Note: the PDK is modified. The flow below ran on IHP SG13G2 with a modified .lib file, in which the cells' delays, pin capacitances and power were randomly rescaled. The results are therefore not those of the original IHP SG13G2. The other PDK files (.lef, .gds, wire RC) are unchanged.

$ cat src/rtl/simple_lsu_pkg.sv
// -----------------------------------------------------------------------------
// simple_lsu_pkg
// Shared definitions for the load/store unit:
//   - RV32I load/store funct3 codes
//   - FSM state encoding (2 bits)
//   - access size codes and helpers that derive size / byte strobes from funct3
// -----------------------------------------------------------------------------
package simple_lsu_pkg;

   // Load funct3 codes
   localparam logic [2:0] F3_LB  = 3'd0;
   localparam logic [2:0] F3_LH  = 3'd1;
   localparam logic [2:0] F3_LW  = 3'd2;
   localparam logic [2:0] F3_LBU = 3'd4;
   localparam logic [2:0] F3_LHU = 3'd5;

   // Store funct3 codes
   localparam logic [2:0] F3_SB  = 3'd0;
   localparam logic [2:0] F3_SH  = 3'd1;
   localparam logic [2:0] F3_SW  = 3'd2;

   // Access size in bytes
   localparam logic [2:0] SIZE_B = 3'd1;
   localparam logic [2:0] SIZE_H = 3'd2;
   localparam logic [2:0] SIZE_W = 3'd4;

   typedef enum logic [1:0] {
      ST_IDLE   = 2'd0,
      ST_ACCESS = 2'd1,
      ST_RESP   = 2'd2
   } lsu_state_e;

   // Size is carried by funct3[1:0] for both loads and stores.
   // Code 3 is illegal and is rejected separately, so it may map anywhere.
   function automatic logic [2:0] access_size(input logic [1:0] f3_lo);
      logic [2:0] size;
      case (f3_lo)
         2'd0:    size = SIZE_B;
         2'd1:    size = SIZE_H;
         default: size = SIZE_W;
      endcase
      return size;
   endfunction

   function automatic logic [3:0] store_strobe(input logic [1:0] f3_lo);
      logic [3:0] strb;
      case (f3_lo)
         2'd0:    strb = 4'b0001;
         2'd1:    strb = 4'b0011;
         default: strb = 4'b1111;
      endcase
      return strb;
   endfunction

endpackage

$ cat src/rtl/simple_lsu_extend.sv
// -----------------------------------------------------------------------------
// simple_lsu_extend
// Combinational load-data extension: selects the byte / half / word from the
// memory word (byte 0 = addressed byte) and sign- or zero-extends it.
// Ports:
//   funct3_i  in  3   load funct3 (LB/LH/LW/LBU/LHU)
//   word_i    in  32  raw memory read data
//   data_o    out 32  extended load data (0 for codes that are not loads)
// -----------------------------------------------------------------------------
module simple_lsu_extend
   import simple_lsu_pkg::*;
(
   input  logic [2:0]  funct3_i,
   input  logic [31:0] word_i,
   output logic [31:0] data_o
);

   always_comb begin
      data_o = 32'd0;
      case (funct3_i)
         F3_LB:   data_o = {{24{word_i[7]}}, word_i[7:0]};
         F3_LH:   data_o = {{16{word_i[15]}}, word_i[15:0]};
         F3_LW:   data_o = word_i;
         F3_LBU:  data_o = {24'd0, word_i[7:0]};
         F3_LHU:  data_o = {16'd0, word_i[15:0]};
         default: data_o = 32'd0;
      endcase
   end

endmodule

$ cat src/rtl/simple_lsu.sv
// -----------------------------------------------------------------------------
// simple_lsu
// Load/store unit between the core memory stage and a byte-addressed data
// memory. One request per transaction: IDLE -> ACCESS -> RESP, or IDLE -> RESP
// directly when the request faults (misaligned, out of range, bad funct3).
// Ports:
//   iwClk, iwnRst                 clock, async active-low reset
//   iwReqValid / owReqReady       request handshake (ready only in IDLE)
//   iwReqWrite, iwReqFunct3       store flag, RV32I funct3
//   iwReqAddr, iwReqWdata         byte address, low-aligned store data
//   owRespValid / iwRespReady     response handshake (valid only in RESP)
//   owRespRdata, owRespFault      extended load data, fault flag
//   owMemReadAddr, iwMemReadData  memory read port (combinational data)
//   owMemWriteAddr/Data, owMemWstrb  memory write port; commit on ACCESS negedge
// -----------------------------------------------------------------------------
module simple_lsu
   import simple_lsu_pkg::*;
#(
   parameter logic [31:0] pMemBytes = 32'd512
)(
   input  logic        iwClk,
   input  logic        iwnRst,
   input  logic        iwReqValid,
   output logic        owReqReady,
   input  logic        iwReqWrite,
   input  logic [2:0]  iwReqFunct3,
   input  logic [31:0] iwReqAddr,
   input  logic [31:0] iwReqWdata,
   output logic        owRespValid,
   input  logic        iwRespReady,
   output logic [31:0] owRespRdata,
   output logic        owRespFault,
   output logic [31:0] owMemReadAddr,
   input  logic [31:0] iwMemReadData,
   output logic [31:0] owMemWriteAddr,
   output logic [31:0] owMemWriteData,
   output logic [3:0]  owMemWstrb
);

   lsu_state_e  state_q,  state_d;
   logic        write_q,  write_d;
   logic [2:0]  funct3_q, funct3_d;
   logic [31:0] addr_q,   addr_d;
   logic [31:0] wdata_q,  wdata_d;
   logic [31:0] rdata_q,  rdata_d;
   logic        fault_q,  fault_d;

   // ---------------------------------------------------------------------
   // Request checks, evaluated on the live request inputs in IDLE
   // ---------------------------------------------------------------------
   logic [2:0]  req_size;
   logic        req_illegal;
   logic        req_misaligned;
   logic        req_out_of_range;
   logic        req_fault;
   logic [32:0] req_end;

   assign req_size = access_size(iwReqFunct3[1:0]);

   // Stores only have SB/SH/SW; loads additionally have LBU/LHU.
   assign req_illegal = iwReqWrite ? (iwReqFunct3 >= 3'd3)
                                   : ((iwReqFunct3 == 3'd3) || (iwReqFunct3 >= 3'd6));

   assign req_misaligned = ((req_size != SIZE_B) && iwReqAddr[0]) ||
                           ((req_size == SIZE_W) && iwReqAddr[1]);

   // 33-bit sum so an address near 2^32 cannot wrap into the legal range.
   assign req_end          = {1'b0, iwReqAddr} + {30'd0, req_size};
   assign req_out_of_range = req_end > {1'b0, pMemBytes};

   assign req_fault = req_illegal || req_misaligned || req_out_of_range;

   // ---------------------------------------------------------------------
   // Load data extension
   // ---------------------------------------------------------------------
   logic [31:0] ext_data;

   simple_lsu_extend u_extend (
      .funct3_i (funct3_q),
      .word_i   (iwMemReadData),
      .data_o   (ext_data)
   );

   // ---------------------------------------------------------------------
   // State register
   // ---------------------------------------------------------------------
   always_ff @(posedge iwClk or negedge iwnRst) begin
      if (!iwnRst) begin
         state_q  <= ST_IDLE;
         write_q  <= 1'b0;
         funct3_q <= 3'd0;
         addr_q   <= 32'd0;
         wdata_q  <= 32'd0;
         rdata_q  <= 32'd0;
         fault_q  <= 1'b0;
      end else begin
         state_q  <= state_d;
         write_q  <= write_d;
         funct3_q <= funct3_d;
         addr_q   <= addr_d;
         wdata_q  <= wdata_d;
         rdata_q  <= rdata_d;
         fault_q  <= fault_d;
      end
   end

   // ---------------------------------------------------------------------
   // Next state and outputs
   // ---------------------------------------------------------------------
   always_comb begin
      state_d     = state_q;
      write_d     = write_q;
      funct3_d    = funct3_q;
      addr_d      = addr_q;
      wdata_d     = wdata_q;
      rdata_d     = rdata_q;
      fault_d     = fault_q;
      owReqReady  = 1'b0;
      owRespValid = 1'b0;
      owMemWstrb  = 4'b0000;

      case (state_q)
         ST_IDLE: begin
            owReqReady = 1'b1;
            if (iwReqValid) begin
               write_d  = iwReqWrite;
               funct3_d = iwReqFunct3;
               addr_d   = iwReqAddr;
               wdata_d  = iwReqWdata;
               rdata_d  = 32'd0;
               fault_d  = req_fault;
               state_d  = req_fault ? ST_RESP : ST_ACCESS;
            end
         end

         ST_ACCESS: begin
            // Decoded only from registered state so the strobes cannot
            // glitch before the memory commits on the falling edge.
            if (write_q) begin
               owMemWstrb = store_strobe(funct3_q[1:0]);
            end
            rdata_d = write_q ? 32'd0 : ext_data;
            state_d = ST_RESP;
         end

         ST_RESP: begin
            owRespValid = 1'b1;
            if (iwRespReady) begin
               state_d = ST_IDLE;
            end
         end

         default: state_d = ST_IDLE;
      endcase
   end

   assign owRespRdata    = rdata_q;
   assign owRespFault    = fault_q;
   assign owMemReadAddr  = addr_q;
   assign owMemWriteAddr = addr_q;
   assign owMemWriteData = wdata_q;

endmodule

$ cat config.mk
export PLATFORM = ihp-sg13g2
export DESIGN_NAME = simple_lsu
export DESIGN_NICKNAME = d
export VERILOG_FILES = /design/src/rtl/simple_lsu_pkg.sv /design/src/rtl/simple_lsu_extend.sv /design/src/rtl/simple_lsu.sv
export SDC_FILE = /design/constraint.sdc
export NUM_CORES = 1
export LEC_CHECK = 0
export BUFFER_PORTS_ARGS = -buffer_cell sg13g2_buf_4
export CAP_MARGIN = 25
export CORE_ASPECT_RATIO = 0.75
export CORE_MARGIN = 17
export CORE_UTILIZATION = 30
export CTS_CLUSTER_DIAMETER = 50
export CTS_CLUSTER_SIZE = 8
export DETAILED_ROUTE_END_ITERATION = 10
export LIB_FILES = /design/modified/sg13g2_stdcell_typ_1p20V_25C.lib
export SLEW_MARGIN = 20
export SYNTH_ARGS = -nofsm -noshare
export SYNTH_HDL_FRONTEND = slang
export SYNTH_SLANG_ARGS = --single-unit
$ cat constraint.sdc
create_clock -name iwClk -period 1.7 [get_ports iwClk]
set_input_delay 0.255 -clock iwClk [delete_from_list [all_inputs] [get_ports iwClk]]
set_output_delay 0.255 -clock iwClk [all_outputs]
set_load 0.03 [all_outputs]
$ cat ihp-sg13g2_excerpts/config.mk
# Excerpt of ihp-sg13g2/config.mk
# The design's config.mk overrides what is set with ?=.
export DONT_USE_CELLS += \
sg13g2_lgcp_1 \
sg13g2_sighold \
sg13g2_slgcp_1 \
sg13g2_dfrbp_2
export IO_PLACER_V ?= Metal2
export IO_PLACER_H ?= Metal3
export CORE_MARGIN ?= 17.5
export PLACE_DENSITY ?= 0.65
export MIN_ROUTING_LAYER    ?= Metal2
export MAX_ROUTING_LAYER    ?= Metal5
$ cat ihp-sg13g2_excerpts/tech.lef
# Excerpt of ihp-sg13g2/lef/sg13g2_tech.lef
LAYER Metal1
  TYPE ROUTING ;
  DIRECTION HORIZONTAL ;
  PITCH 0.42 ;
  WIDTH 0.16 ;
END Metal1
LAYER Metal2
  TYPE ROUTING ;
  DIRECTION VERTICAL ;
  PITCH 0.48 ;
  WIDTH 0.20 ;
END Metal2
LAYER Metal3
  TYPE ROUTING ;
  DIRECTION HORIZONTAL ;
  PITCH 0.42 ;
  WIDTH 0.20 ;
END Metal3
LAYER Metal4
  TYPE ROUTING ;
  DIRECTION VERTICAL ;
  PITCH 0.48 ;
  WIDTH 0.20 ;
END Metal4
LAYER Metal5
  TYPE ROUTING ;
  DIRECTION HORIZONTAL ;
  PITCH 0.42 ;
  WIDTH 0.20 ;
END Metal5
# Excerpt of ihp-sg13g2/lef/sg13g2_stdcell.lef
SITE CoreSite
  CLASS CORE ;
  SIZE 0.48 BY 3.78 ;
END CoreSite
$ cat ihp-sg13g2_excerpts/setRC.tcl
# Excerpt of ihp-sg13g2/setRC.tcl
# kohm/um and pF/um, for estimates until the routed wires are extracted.
set_layer_rc -layer Metal2 -resistance 2.53519E-03 -capacitance 1.69121E-04
set_layer_rc -layer Metal3 -resistance 1.54329E-03 -capacitance 1.82832E-04
set_layer_rc -layer Metal4 -resistance 6.31424E-04 -capacitance 1.66454E-04
set_layer_rc -layer Metal5 -resistance 6.84051E-04 -capacitance 8.57431E-05
set_wire_rc -signal -resistance 2.07259E-03 -capacitance 1.73072E-04
set_wire_rc -clock -resistance 2.48603E-03 -capacitance 1.44812E-04
$ cat ihp-sg13g2_excerpts/modified/cells.lib
/* modified .lib (not the original values) */
/* An excerpt, not the whole library; the values are the modified ones that the flow read. Cells:
   for some kinds of gate, the type with the most total area after synthesis. Some cells of the
   worst setup path after synthesis are included. Delay tables are given for some arcs of that path,
   cut to the rows and columns near its slews and loads. The other tables are samples, cut to their
   first index points. Other cells, attributes and tables are omitted. */
/* /design/modified/sg13g2_stdcell_typ_1p20V_25C.lib (modified) */
library (sg13g2_stdcell_typ_1p20V_25C) {
  delay_model : table_lookup;
  capacitive_load_unit (1,pf);
  leakage_power_unit : "1pW";
  time_unit : "1ns";
  voltage_unit : "1V";
  input_threshold_pct_fall : 50;
  input_threshold_pct_rise : 50;
  nom_voltage : 1.2;
  output_threshold_pct_fall : 50;
  output_threshold_pct_rise : 50;
  slew_lower_threshold_pct_fall : 20;
  slew_lower_threshold_pct_rise : 20;
  slew_upper_threshold_pct_fall : 80;
  slew_upper_threshold_pct_rise : 80;
  power_lut_template (POWER_7x7ds1) {
    variable_1 : input_transition_time;
    variable_2 : total_output_net_capacitance;
  }
  lu_table_template (TIMING_DELAY_7x7ds1) {
    variable_1 : input_net_transition;
    variable_2 : total_output_net_capacitance;
  }
  power_lut_template (passive_POWER_7x1ds1) {
    variable_1 : input_transition_time;
  }
  cell (sg13g2_a21oi_1) {
    area : 9.072;
    cell_leakage_power : 114.477;
    pin (Y) {
      direction : "output";
      function : "!((A1*A2)+B1)";
      timing () {
        related_pin : "A1";
        timing_sense : negative_unate;
        timing_type : combinational;
        cell_rise (TIMING_DELAY_7x7ds1) {
          index_1 ("0.0186, 0.0966, 0.174");
          index_2 ("0.001, 0.0234, 0.039");
          values ( \
            "0.0347135, 0.13224, 0.198865", \
            "0.0537594, 0.15626, 0.223198", \
            "0.0641851, 0.176454, 0.244244" \
          );
        }
      }
    }
    pin (A1) {
      direction : "input";
      capacitance : 0.00265225;
    }
    pin (A2) {
      direction : "input";
      capacitance : 0.00268355;
    }
    pin (B1) {
      direction : "input";
      capacitance : 0.0025329;
    }
  }
  cell (sg13g2_and2_1) {
    area : 9.072;
    cell_leakage_power : 147.243;
    pin (X) {
      direction : "output";
      function : "(A*B)";
      timing () {
        related_pin : "B";
        timing_sense : positive_unate;
        timing_type : combinational;
        cell_rise (TIMING_DELAY_7x7ds1) {
          index_1 ("0.0186, 0.0966, 0.174, 0.3294");
          index_2 ("0.0234, 0.039");
          values ( \
            "0.111766, 0.146638", \
            "0.137131, 0.172048", \
            "0.154952, 0.189914", \
            "0.181294, 0.216194" \
          );
        }
      }
    }
    pin (A) {
      direction : "input";
      capacitance : 0.00251713;
    }
    pin (B) {
      direction : "input";
      capacitance : 0.00251076;
    }
  }
  cell (sg13g2_buf_1) {
    area : 7.2576;
    cell_leakage_power : 98.1821;
    pin (X) {
      direction : "output";
      function : "A";
      timing () {
        related_pin : "A";
        timing_sense : positive_unate;
        timing_type : combinational;
        cell_rise (TIMING_DELAY_7x7ds1) {
          index_1 ("0.0966, 0.174");
          index_2 ("0.001, 0.0234, 0.039");
          values ( \
            "0.0887825, 0.159674, 0.206376", \
            "0.111053, 0.182734, 0.229347" \
          );
        }
      }
    }
    pin (A) {
      direction : "input";
      capacitance : 0.00219549;
    }
  }
  cell (sg13g2_dfrbpq_1) {
    area : 48.9888;
    cell_leakage_power : 592.199;
    pin (Q) {
      direction : "output";
      function : "IQ";
      timing () {
        related_pin : "CLK";
        timing_sense : non_unate;
        timing_type : rising_edge;
        cell_rise (TIMING_DELAY_7x7ds1) {
          index_1 ("0.0186, 0.0966");
          index_2 ("0.001, 0.0234, 0.039");
          values ( \
            "0.14537, 0.206047, 0.246331", \
            "0.180311, 0.241523, 0.281915" \
          );
        }
      }
    }
    pin (CLK) {
      direction : "input";
      capacitance : 0.00265889;
      internal_power () {
        rise_power (passive_POWER_7x1ds1) {
          index_1 ("0.0186, 0.0966");
          values ( \
            "0.0181168, 0.0174832" \
          );
        }
      }
    }
    pin (D) {
      direction : "input";
      capacitance : 0.00136284;
    }
    pin (RESET_B) {
      direction : "input";
      capacitance : 0.00488319;
    }
    ff (IQ,IQN) {
      clear : "RESET_B'";
      clocked_on : "CLK";
      next_state : "D";
    }
  }
  cell (sg13g2_inv_1) {
    area : 5.4432;
    cell_leakage_power : 100.175;
    pin (Y) {
      direction : "output";
      function : "!(A)";
      timing () {
        related_pin : "A";
        timing_sense : negative_unate;
        timing_type : combinational;
        cell_rise (TIMING_DELAY_7x7ds1) {
          index_1 ("0.0186, 0.0966");
          index_2 ("0.001, 0.0234");
          values ( \
            "0.0193308, 0.0798031", \
            "0.0374434, 0.119736" \
          );
        }
      }
    }
    pin (A) {
      direction : "input";
      capacitance : 0.00332624;
    }
  }
  cell (sg13g2_mux2_1) {
    area : 18.144;
    cell_leakage_power : 238.949;
    pin (X) {
      direction : "output";
      function : "(!S*A0)+(S*A1)";
      timing () {
        related_pin : "A0";
        timing_sense : positive_unate;
        timing_type : combinational;
        cell_rise (TIMING_DELAY_7x7ds1) {
          index_1 ("0.0186, 0.0966");
          index_2 ("0.001, 0.0234");
          values ( \
            "0.0730967, 0.138437", \
            "0.105955, 0.171603" \
          );
        }
      }
      internal_power () {
        related_pin : "S";
        rise_power (POWER_7x7ds1) {
          index_1 ("0.0186, 0.0966, 0.174");
          index_2 ("0.001, 0.0234");
          values ( \
            "0.0139782, 0.0145643", \
            "0.0138376, 0.014394", \
            "0.0137895, 0.0142369" \
          );
        }
      }
    }
    pin (A0) {
      direction : "input";
      capacitance : 0.00297519;
    }
    pin (A1) {
      direction : "input";
      capacitance : 0.00308653;
    }
    pin (S) {
      direction : "input";
      capacitance : 0.00540383;
    }
  }
  cell (sg13g2_nand2_1) {
    area : 7.2576;
    cell_leakage_power : 78.8082;
    pin (Y) {
      direction : "output";
      function : "!(A*B)";
      timing () {
        related_pin : "A";
        timing_sense : negative_unate;
        timing_type : combinational;
        cell_rise (TIMING_DELAY_7x7ds1) {
          index_1 ("0.0186, 0.0966");
          index_2 ("0.001, 0.0234, 0.039");
          values ( \
            "0.0247626, 0.0946777, 0.141805", \
            "0.0476391, 0.141169, 0.189977" \
          );
        }
      }
    }
    pin (A) {
      direction : "input";
      capacitance : 0.00271277;
    }
    pin (B) {
      direction : "input";
      capacitance : 0.00279943;
    }
  }
  cell (sg13g2_nor2b_2) {
    area : 12.7008;
    pin (Y) {
      direction : "output";
      function : "!(A+!B_N)";
      timing () {
        related_pin : "B_N";
        timing_sense : positive_unate;
        timing_type : combinational;
        cell_rise (TIMING_DELAY_7x7ds1) {
          index_1 ("0.0186, 0.0966");
          index_2 ("0.001, 0.0468");
          values ( \
            "0.0769862, 0.209702", \
            "0.114252, 0.247084" \
          );
        }
      }
    }
    pin (A) {
      direction : "input";
      capacitance : 0.00589852;
    }
    pin (B_N) {
      direction : "input";
      capacitance : 0.00278769;
    }
  }
  cell (sg13g2_nor4_1) {
    area : 10.8864;
    cell_leakage_power : 118.717;
    pin (Y) {
      direction : "output";
      function : "!(A+B+C+D)";
    }
    pin (A) {
      direction : "input";
      capacitance : 0.00310622;
    }
    pin (B) {
      direction : "input";
      capacitance : 0.00312312;
    }
    pin (C) {
      direction : "input";
      capacitance : 0.00309122;
    }
    pin (D) {
      direction : "input";
      capacitance : 0.00294589;
    }
  }
  cell (sg13g2_o21ai_1) {
    area : 9.072;
    cell_leakage_power : 183.628;
    pin (Y) {
      direction : "output";
      function : "!((A1+A2)*B1)";
      timing () {
        related_pin : "A1";
        timing_sense : negative_unate;
        timing_type : combinational;
        cell_rise (TIMING_DELAY_7x7ds1) {
          index_1 ("0.0186, 0.0966, 0.174");
          index_2 ("0.001, 0.0234, 0.039");
          values ( \
            "0.0842203, 0.28177, 0.41704", \
            "0.120139, 0.3226, 0.458227", \
            "0.143494, 0.357544, 0.493667" \
          );
        }
      }
      internal_power () {
        related_pin : "B1";
        rise_power (POWER_7x7ds1) {
          index_1 ("0.0186, 0.0966, 0.174");
          index_2 ("0.001, 0.0234, 0.039");
          values ( \
            "0.00198506, 0.00258703, 0.00257809", \
            "0.00180529, 0.00231037, 0.00235605", \
            "0.00197909, 0.00214082, 0.00230064" \
          );
        }
      }
    }
    pin (A1) {
      direction : "input";
      capacitance : 0.00330412;
    }
    pin (A2) {
      direction : "input";
      capacitance : 0.00327379;
    }
    pin (B1) {
      direction : "input";
      capacitance : 0.00314544;
    }
  }
  cell (sg13g2_or2_1) {
    area : 9.072;
    cell_leakage_power : 210.258;
    pin (X) {
      direction : "output";
      function : "(A+B)";
      timing () {
        related_pin : "A";
        timing_sense : positive_unate;
        timing_type : combinational;
        cell_rise (TIMING_DELAY_7x7ds1) {
          index_1 ("0.0186, 0.0966, 0.174");
          index_2 ("0.001, 0.0234");
          values ( \
            "0.0529847, 0.115001", \
            "0.0879186, 0.150426", \
            "0.110447, 0.173772" \
          );
        }
      }
    }
    pin (A) {
      direction : "input";
      capacitance : 0.00293781;
    }
    pin (B) {
      direction : "input";
      capacitance : 0.00273357;
    }
  }
}
# results with the modified .lib
# == After elaboration in Yosys (flattened, before gate mapping) ==
# Cells that the tools add are included.
# Widths: inputs -> output; s select.
# word_totals
mem_bits_rw,0
n_memories,0
output_inout_bits,135
elab_cells,53
latchBits,0
regBits,103
mem_bits_ro,0
in_bits,104
# classes
n_mul,0
shift,0
n_eq_ne,13
order_cmp,3
div,0
n_mux,15
n_bitwise,0
n_reduce_logical,14
add_sub_neg,1
# ops
operator,n
$pmux 32 s5,1
$mux 32,2
$pmux 32 s2,1
$add 32x3->33,1
$gt 33x10->1 const B,1
$eq 3x3->1 const B,3
$mux 4,2
$pmux 4 s2,1
$eq 2x1->1 const B,3
$eq 3x2->1 const B,2
$logic_not 2->1,3
$mux 2,3
$pmux 2 s3,1
$pmux 3 s2,1
$reduce_and 2->1,3
$logic_or 1x1->1,4
$ne 2x2->1 const B,2
$eq 3x1->1 const B,1
$ge 3x2->1 const B,1
$ge 3x3->1 const B,1
$logic_not 3->1,1
$mux 1,3
$ne 3x1->1 const B,1
$eq 2x2->1 const B,1
other kinds (2),3

# == Depth between registers and ports, before layout ==
# logic_depth
ltp_word,10
mapped_depth,7
mapped_depth_nobuf,4

# == Hierarchy ==
# Synthesis repeated with hierarchy kept, for this count alone.
# unflattened
cells_unflattened,435
hier_area_um2,8631.6
# modules_own_cells
module,cells_each,n_inst,area_per_inst_um2
simple_lsu,356,1,7896.8
simple_lsu_extend,79,1,734.8

# == Worst setup path before layout ==
# Ideal clock, no wire load.
# synth_path
kind,flip-flop to output port
start,register state_q[0]
end,output owMemWstrb[3]
t_required_ps,1445
setup_slack_ps,632
arrival_time_ps,813
stages_incl_launch_ff,5
cell_sequence,dfrbpq_1 -> nor2b_2 -> and2_1 -> and2_1 -> buf_1
# synth_via
elab_chain_cells,2
# synth_rtl
element,line_no,text
"start, declared",simple_lsu.sv:40,"lsu_state_e state_q, state_d;"
"start signal, assigned",simple_lsu.sv:97,state_q <= state_d;
$eq 2x1->1,simple_lsu.sv:122,case (state_q)
$mux 4,simple_lsu.sv:122,
"end, declared",simple_lsu.sv:37,output logic [3:0] owMemWstrb
# No other way between the ends.

# == Worst setup path after layout ==
# layout_path
start,register state_q[0]
end,"register rdata_q[3], in the netlist owRespRdata[3]"
# layout_via
elab_chain_cells,3
elab_cells_between_ends,6
cone_classes,2 x eq/ne; 1 x mux; 3 x reduce/logical
# layout_rtl
element,line_no,text
$eq 2x1->1 or $logic_not 2->1 (tied branches),simple_lsu.sv:122,
$reduce_bool 2->1 (no source line) or $ne 2x2->1 (tied branches),--,
$reduce_and 2->1 (no source line),--,
"end signal, assigned",simple_lsu.sv:102,rdata_q <= rdata_d;
"end, declared",simple_lsu.sv:45,"logic [31:0] rdata_q, rdata_d;"
# Parallel ways exist; a longest one is shown, timed or not.
# A chain may end at the register's enable or synchronous reset.

# == Cells and area after synthesis, for the excerpt's cell types ==
# synth_cells_by_type
lib_cell,n,total_area_um2
dfrbpq_1,103,5045.8
mux2_1,69,1251.9
o21ai_1,38,344.7
nand2_1,36,261.3
buf_1,35,254.0
a21oi_1,25,226.8
inv_1,12,65.3
nor4_1,6,65.3
and2_1,4,36.3
nor2b_2,1,12.7
or2_1,1,9.1
types not in the excerpt (11),36,459.0
total,366,8032.3

# == Slew, load and delay along the worst setup path after synthesis ==
# Ideal clock, no wire load.
# synth_launch
kind,flip-flop to output port
launch_clock_arrival_ns,0.0000
# synth_path_arcs
lib_cell,pins,edges,input_slew_ns,fanout,output_load_pF,arc_delay_ns
dfrbpq_1,CLK to Q,rise to rise,0.0000,7,0.0216,0.1927
nor2b_2,B_N to Y,rise to rise,0.0895,2,0.0055,0.1240
and2_1,B to X,rise to rise,0.0486,3,0.0358,0.1493
and2_1,B to X,rise to rise,0.1238,2,0.0322,0.1632
buf_1,A to X,rise to rise,0.1127,1,0.0300,0.1842
# synth_path_end
arrival_time_ns,0.8133
t_required_ns,1.4450
setup_slack_ns,0.6317

# results with the modified .lib
==> results.py <==
metrics = {
    "run_status": {
        "status": "finished with violations",
        "violations": "max-fanout violations",
    },
    "cts": {
        "clock-sinks": 103,
        "clock_latency_ps": 320,
        "cts_tree": "done",
        "cts_setup_buffers": 0,
        "holdBufCountCts": 0,
        "numCtsBuffers": 17,
        "cts_max_path_buffers": 2,
        "ctsHtreeMaxLevel": 4,
        "ctsRootBufferMaster": "sg13g2_buf_8",
        "clock_edge_transition_at_the_registers_on_the_reported_setup_and_hold_paths_ps": 30,
        "cts-resized-gates": 0,
    },
    "route": {
        "detail_route.first_pass.iterations": 4,
        "routedLengthmetal2_um": 10700,
        "route.final.wire_length_um": 20600,
        "dr.first_iter.drc_count": 203,
        "drtAntennaViolNets": 0,
        "metal4WireLength_um": 159,
        "route.metal3.wl_um": 9780,
        "via_count": 3413,
        "remaining_drc_errors": 0,
        "routedWlPerCell_um": 33.3,
        "detail_route.vias_per_cell": 5.51,
    },
    "synth": {
        "synth_cells": 366,
        "synthesis_stage_register_bit_count": 103,
        "ys_seq_area_share_pct": 62.8,
        "mapped_avg_cell_area_um2": 21.9,
        "syn-cell-area_um2": 8030,
        "synth_fp_nets": 470,
        "yosysWarnings": 1,
        "ys_types": 22,
    },
    "critical_path": {
        "cp_cell_sequence": "nor2b_2 -> nand2b_1 -> nand2b_1 -> o21ai_1",
        "cp_common_cell": "sg13g2_nand2b_1",
        "worstSetupEndpointType": "flop",
        "worstSetupStartpointType": "flop",
        "highest_fanout_seen_on_the_critical_path": 8,
        "critPathRequiredTime_ps": 1870,
        "critPathKind": "flop to flop",
        "worst_ep_arrival_time_ps": 1470,
        "crit_slowest_cell": "sg13g2_nand2b_1",
        "cp_slowest_stage_delay_ps": 330,
    },
    "timing": {
        "final.min_clock_period_ps": 1300,
        "rsz0062_at_grt": "no",
        "finalSetupTns_ps": 0,
        "maxSlewHeadroom_pct": 87.1,
        "hold_violations": 0,
        "timing.final.setup_violations": 0,
        "final-max-slew-violation-count": 0,
        "number_of_max_fanout_violations_in_the_final_report": 1,
        "min_period_over_period_pct": 76.6,
        "clock_skew_ps": 5.22,
        "worst_pin_slew_ps": 324,
        "maximum_operating_frequency_mhz": 768,
    },
    "floorplanning": {
        "dieHeight_um": 176,
        "number_of_tap_cells_inserted": 0,
        "coreArea_um2": 25700,
        "ioPinCount": 239,
        "die_width_um": 223,
        "num_rows": 36,
        "floorplan.die_area_um2": 39200,
        "floorplan.initialDensity_pct": 31.3,
    },
    "placement": {
        "detailed_place_hpwl_um": 17400,
        "standard_cell_area_after_detailed_placement_um2": 11300,
        "port_buffers": 238,
        "gp_routability_congestion": 0.604,
    },
    "global_routing": {
        "pin_count_of_the_biggest_net_entering_global_routing": 17,
        "grt_usage_pct": 6.95,
        "first_global_vias": 3987,
        "grt.overflow.total": 0,
        "global_route_wire_length_before_repair_um": 30300,
        "grt_antenna_before_repair": 0,
    },
    "cells_and_area": {
        "drive_gt1_share_pct": 44.3,
        "area_growth_syn_to_layout_pct": 50.7,
        "nFillCells": 1429,
        "final_cell_area_um2": 12100,
        "seq_area_um2": 5050,
        "fin_nets": 716,
        "total_area_of_multi_input_combinational_cells_um2": 2370,
        "insertedDiodeCount": 0,
    },
    "pwr": {
        "static-leakage-power_nw": 952,
        "vdd.ir_drop.worst_uv": 11000,
        "power_density_nw_per_um2": 893,
    },
    "hold_path": {
        "hold_class": "primary input to flop",
    },
    "run": {
        "cap_violations": 0,
    },
}
path summary, 6_finish.rpt:
check | startpoint | to | slack, ps | depth (start not counted)
max in group asynchronous | iwnRst | owRespRdata[29] | 1030 | 3
hold reg to reg | owRespRdata[24] | owRespRdata[24] | 280 | 2
hold / removal | iwReqWdata[11] | owMemWriteData[11] | 130 | 2
min in group asynchronous | iwnRst | owMemWriteData[30] | 170 | 1
setup / recovery | state_q[0] | owRespRdata[3] | 400 | 4
setup reg to reg | state_q[0] | owRespRdata[3] | 400 | 4
worst max-delay path: cells and delay by family (launching register included):
family	cells	cell delay, ps
and+or+nand+nor	3	720
DFF	1	230
AOI/OAI and AO/OA	1	220
state kept, by name, summed over array words and instances, names as in the netlist:
name and flops:
write_q 1, owRespRdata 32, owMemReadAddr 32, state_q 2
funct3_q 3, owMemWriteData 32, owRespFault 1
per-stage QoR:
stage | setup WS [ps] | total power [mW] | util (%) | cells | hold WS [ps]
after floorplan | 632 | 7.59 | - | 366 | 284
after global placement | 477 | 8.55 | 43.9 | 593 | 274
after detailed placement | 433 | 8.57 | 43.9 | 593 | 275
after CTS | 374 | 10.9 | 47.2 | 619 | 105
after global routing | 254 | 11.1 | 47.2 | 619 | 86.0
final | 397 | 10.8 | 47.2 | 619 | 126
layer usage:
layer	up-vias	GRT usage, %	share of wire [%]
Metal3	25	12.1	47
Metal1	1809	-	-
Metal2	1579	16.0	52
Metal4	0	0.0775	0.77
Metal5	-	0	0
cell type report:
cell class / instances / area share, %
inverters: 12 / 0.540
flip-flops and latches: 103 / 41.7
multi-input cells: 197 / 19.6
repair buffers: 281 / 31.3
clock buffers: 26 / 6.86
cells in the mapped netlist:
master | count | share of area (%)
sg13g2_inv_1 | 12 | 0.81
sg13g2_mux2_1 | 69 | 16
sg13g2_o21ai_1 | 38 | 4.3
sg13g2_nor4_1 | 6 | 0.81
sg13g2_a21oi_1 | 25 | 2.8
sg13g2_nor2b_2 | 1 | 0.16
sg13g2_a221oi_1 | 1 | 0.18
sg13g2_nand3_1 | 1 | 0.11
sg13g2_nor4_2 | 1 | 0.27
sg13g2_nor3_1 | 4 | 0.45
sg13g2_buf_8 | 7 | 2.1
sg13g2_a22oi_1 | 1 | 0.14
sg13g2_buf_2 | 8 | 0.90
sg13g2_dfrbpq_1 | 103 | 63
sg13g2_nor2_1 | 6 | 0.54
sg13g2_nand2_1 | 36 | 3.3
sg13g2_or2_1 | 1 | 0.11
sg13g2_nand2b_1 | 2 | 0.23
sg13g2_nor2b_1 | 1 | 0.11
sg13g2_buf_1 | 35 | 3.2
sg13g2_and2_1 | 4 | 0.45
sg13g2_buf_4 | 4 | 0.72
where the power goes:
group,internal [mW],switching (mW)
Combinational,1.12,0.946
Clock,1.63,0.691
Sequential,6.20,0.216
Total,8.96,1.85
kinds of logic after synthesis:
kind of cell,Yosys count,synth area share [%]
flip-flops,103,62.8
AO/OA/AOI/OAI,65,7.43
buffers and inverters,66,7.66
multiplexers,69,15.6
AND/OR/NAND/NOR,63,6.51
layout by cell type (no fill, tap or decap):
cell / n
sg13g2_buf_1: 35
sg13g2_or2_1: 1
sg13g2_nor4_1: 6
sg13g2_nor2_1: 6
sg13g2_nor2b_1: 1
sg13g2_nand2b_1: 2
sg13g2_dfrbpq_1: 103
sg13g2_nor3_1: 4
sg13g2_a21oi_1: 25
sg13g2_buf_16: 16
sg13g2_nand3_1: 1
sg13g2_nor2b_2: 1
sg13g2_and2_1: 4
sg13g2_nand2_1: 36
sg13g2_o21ai_1: 38
sg13g2_a221oi_1: 1
sg13g2_buf_4: 240
sg13g2_mux2_1: 69
sg13g2_nor4_2: 1
sg13g2_inv_1: 12
sg13g2_a22oi_1: 1
sg13g2_buf_8: 1
sg13g2_buf_2: 15
Power figures use the tool's default switching activity.
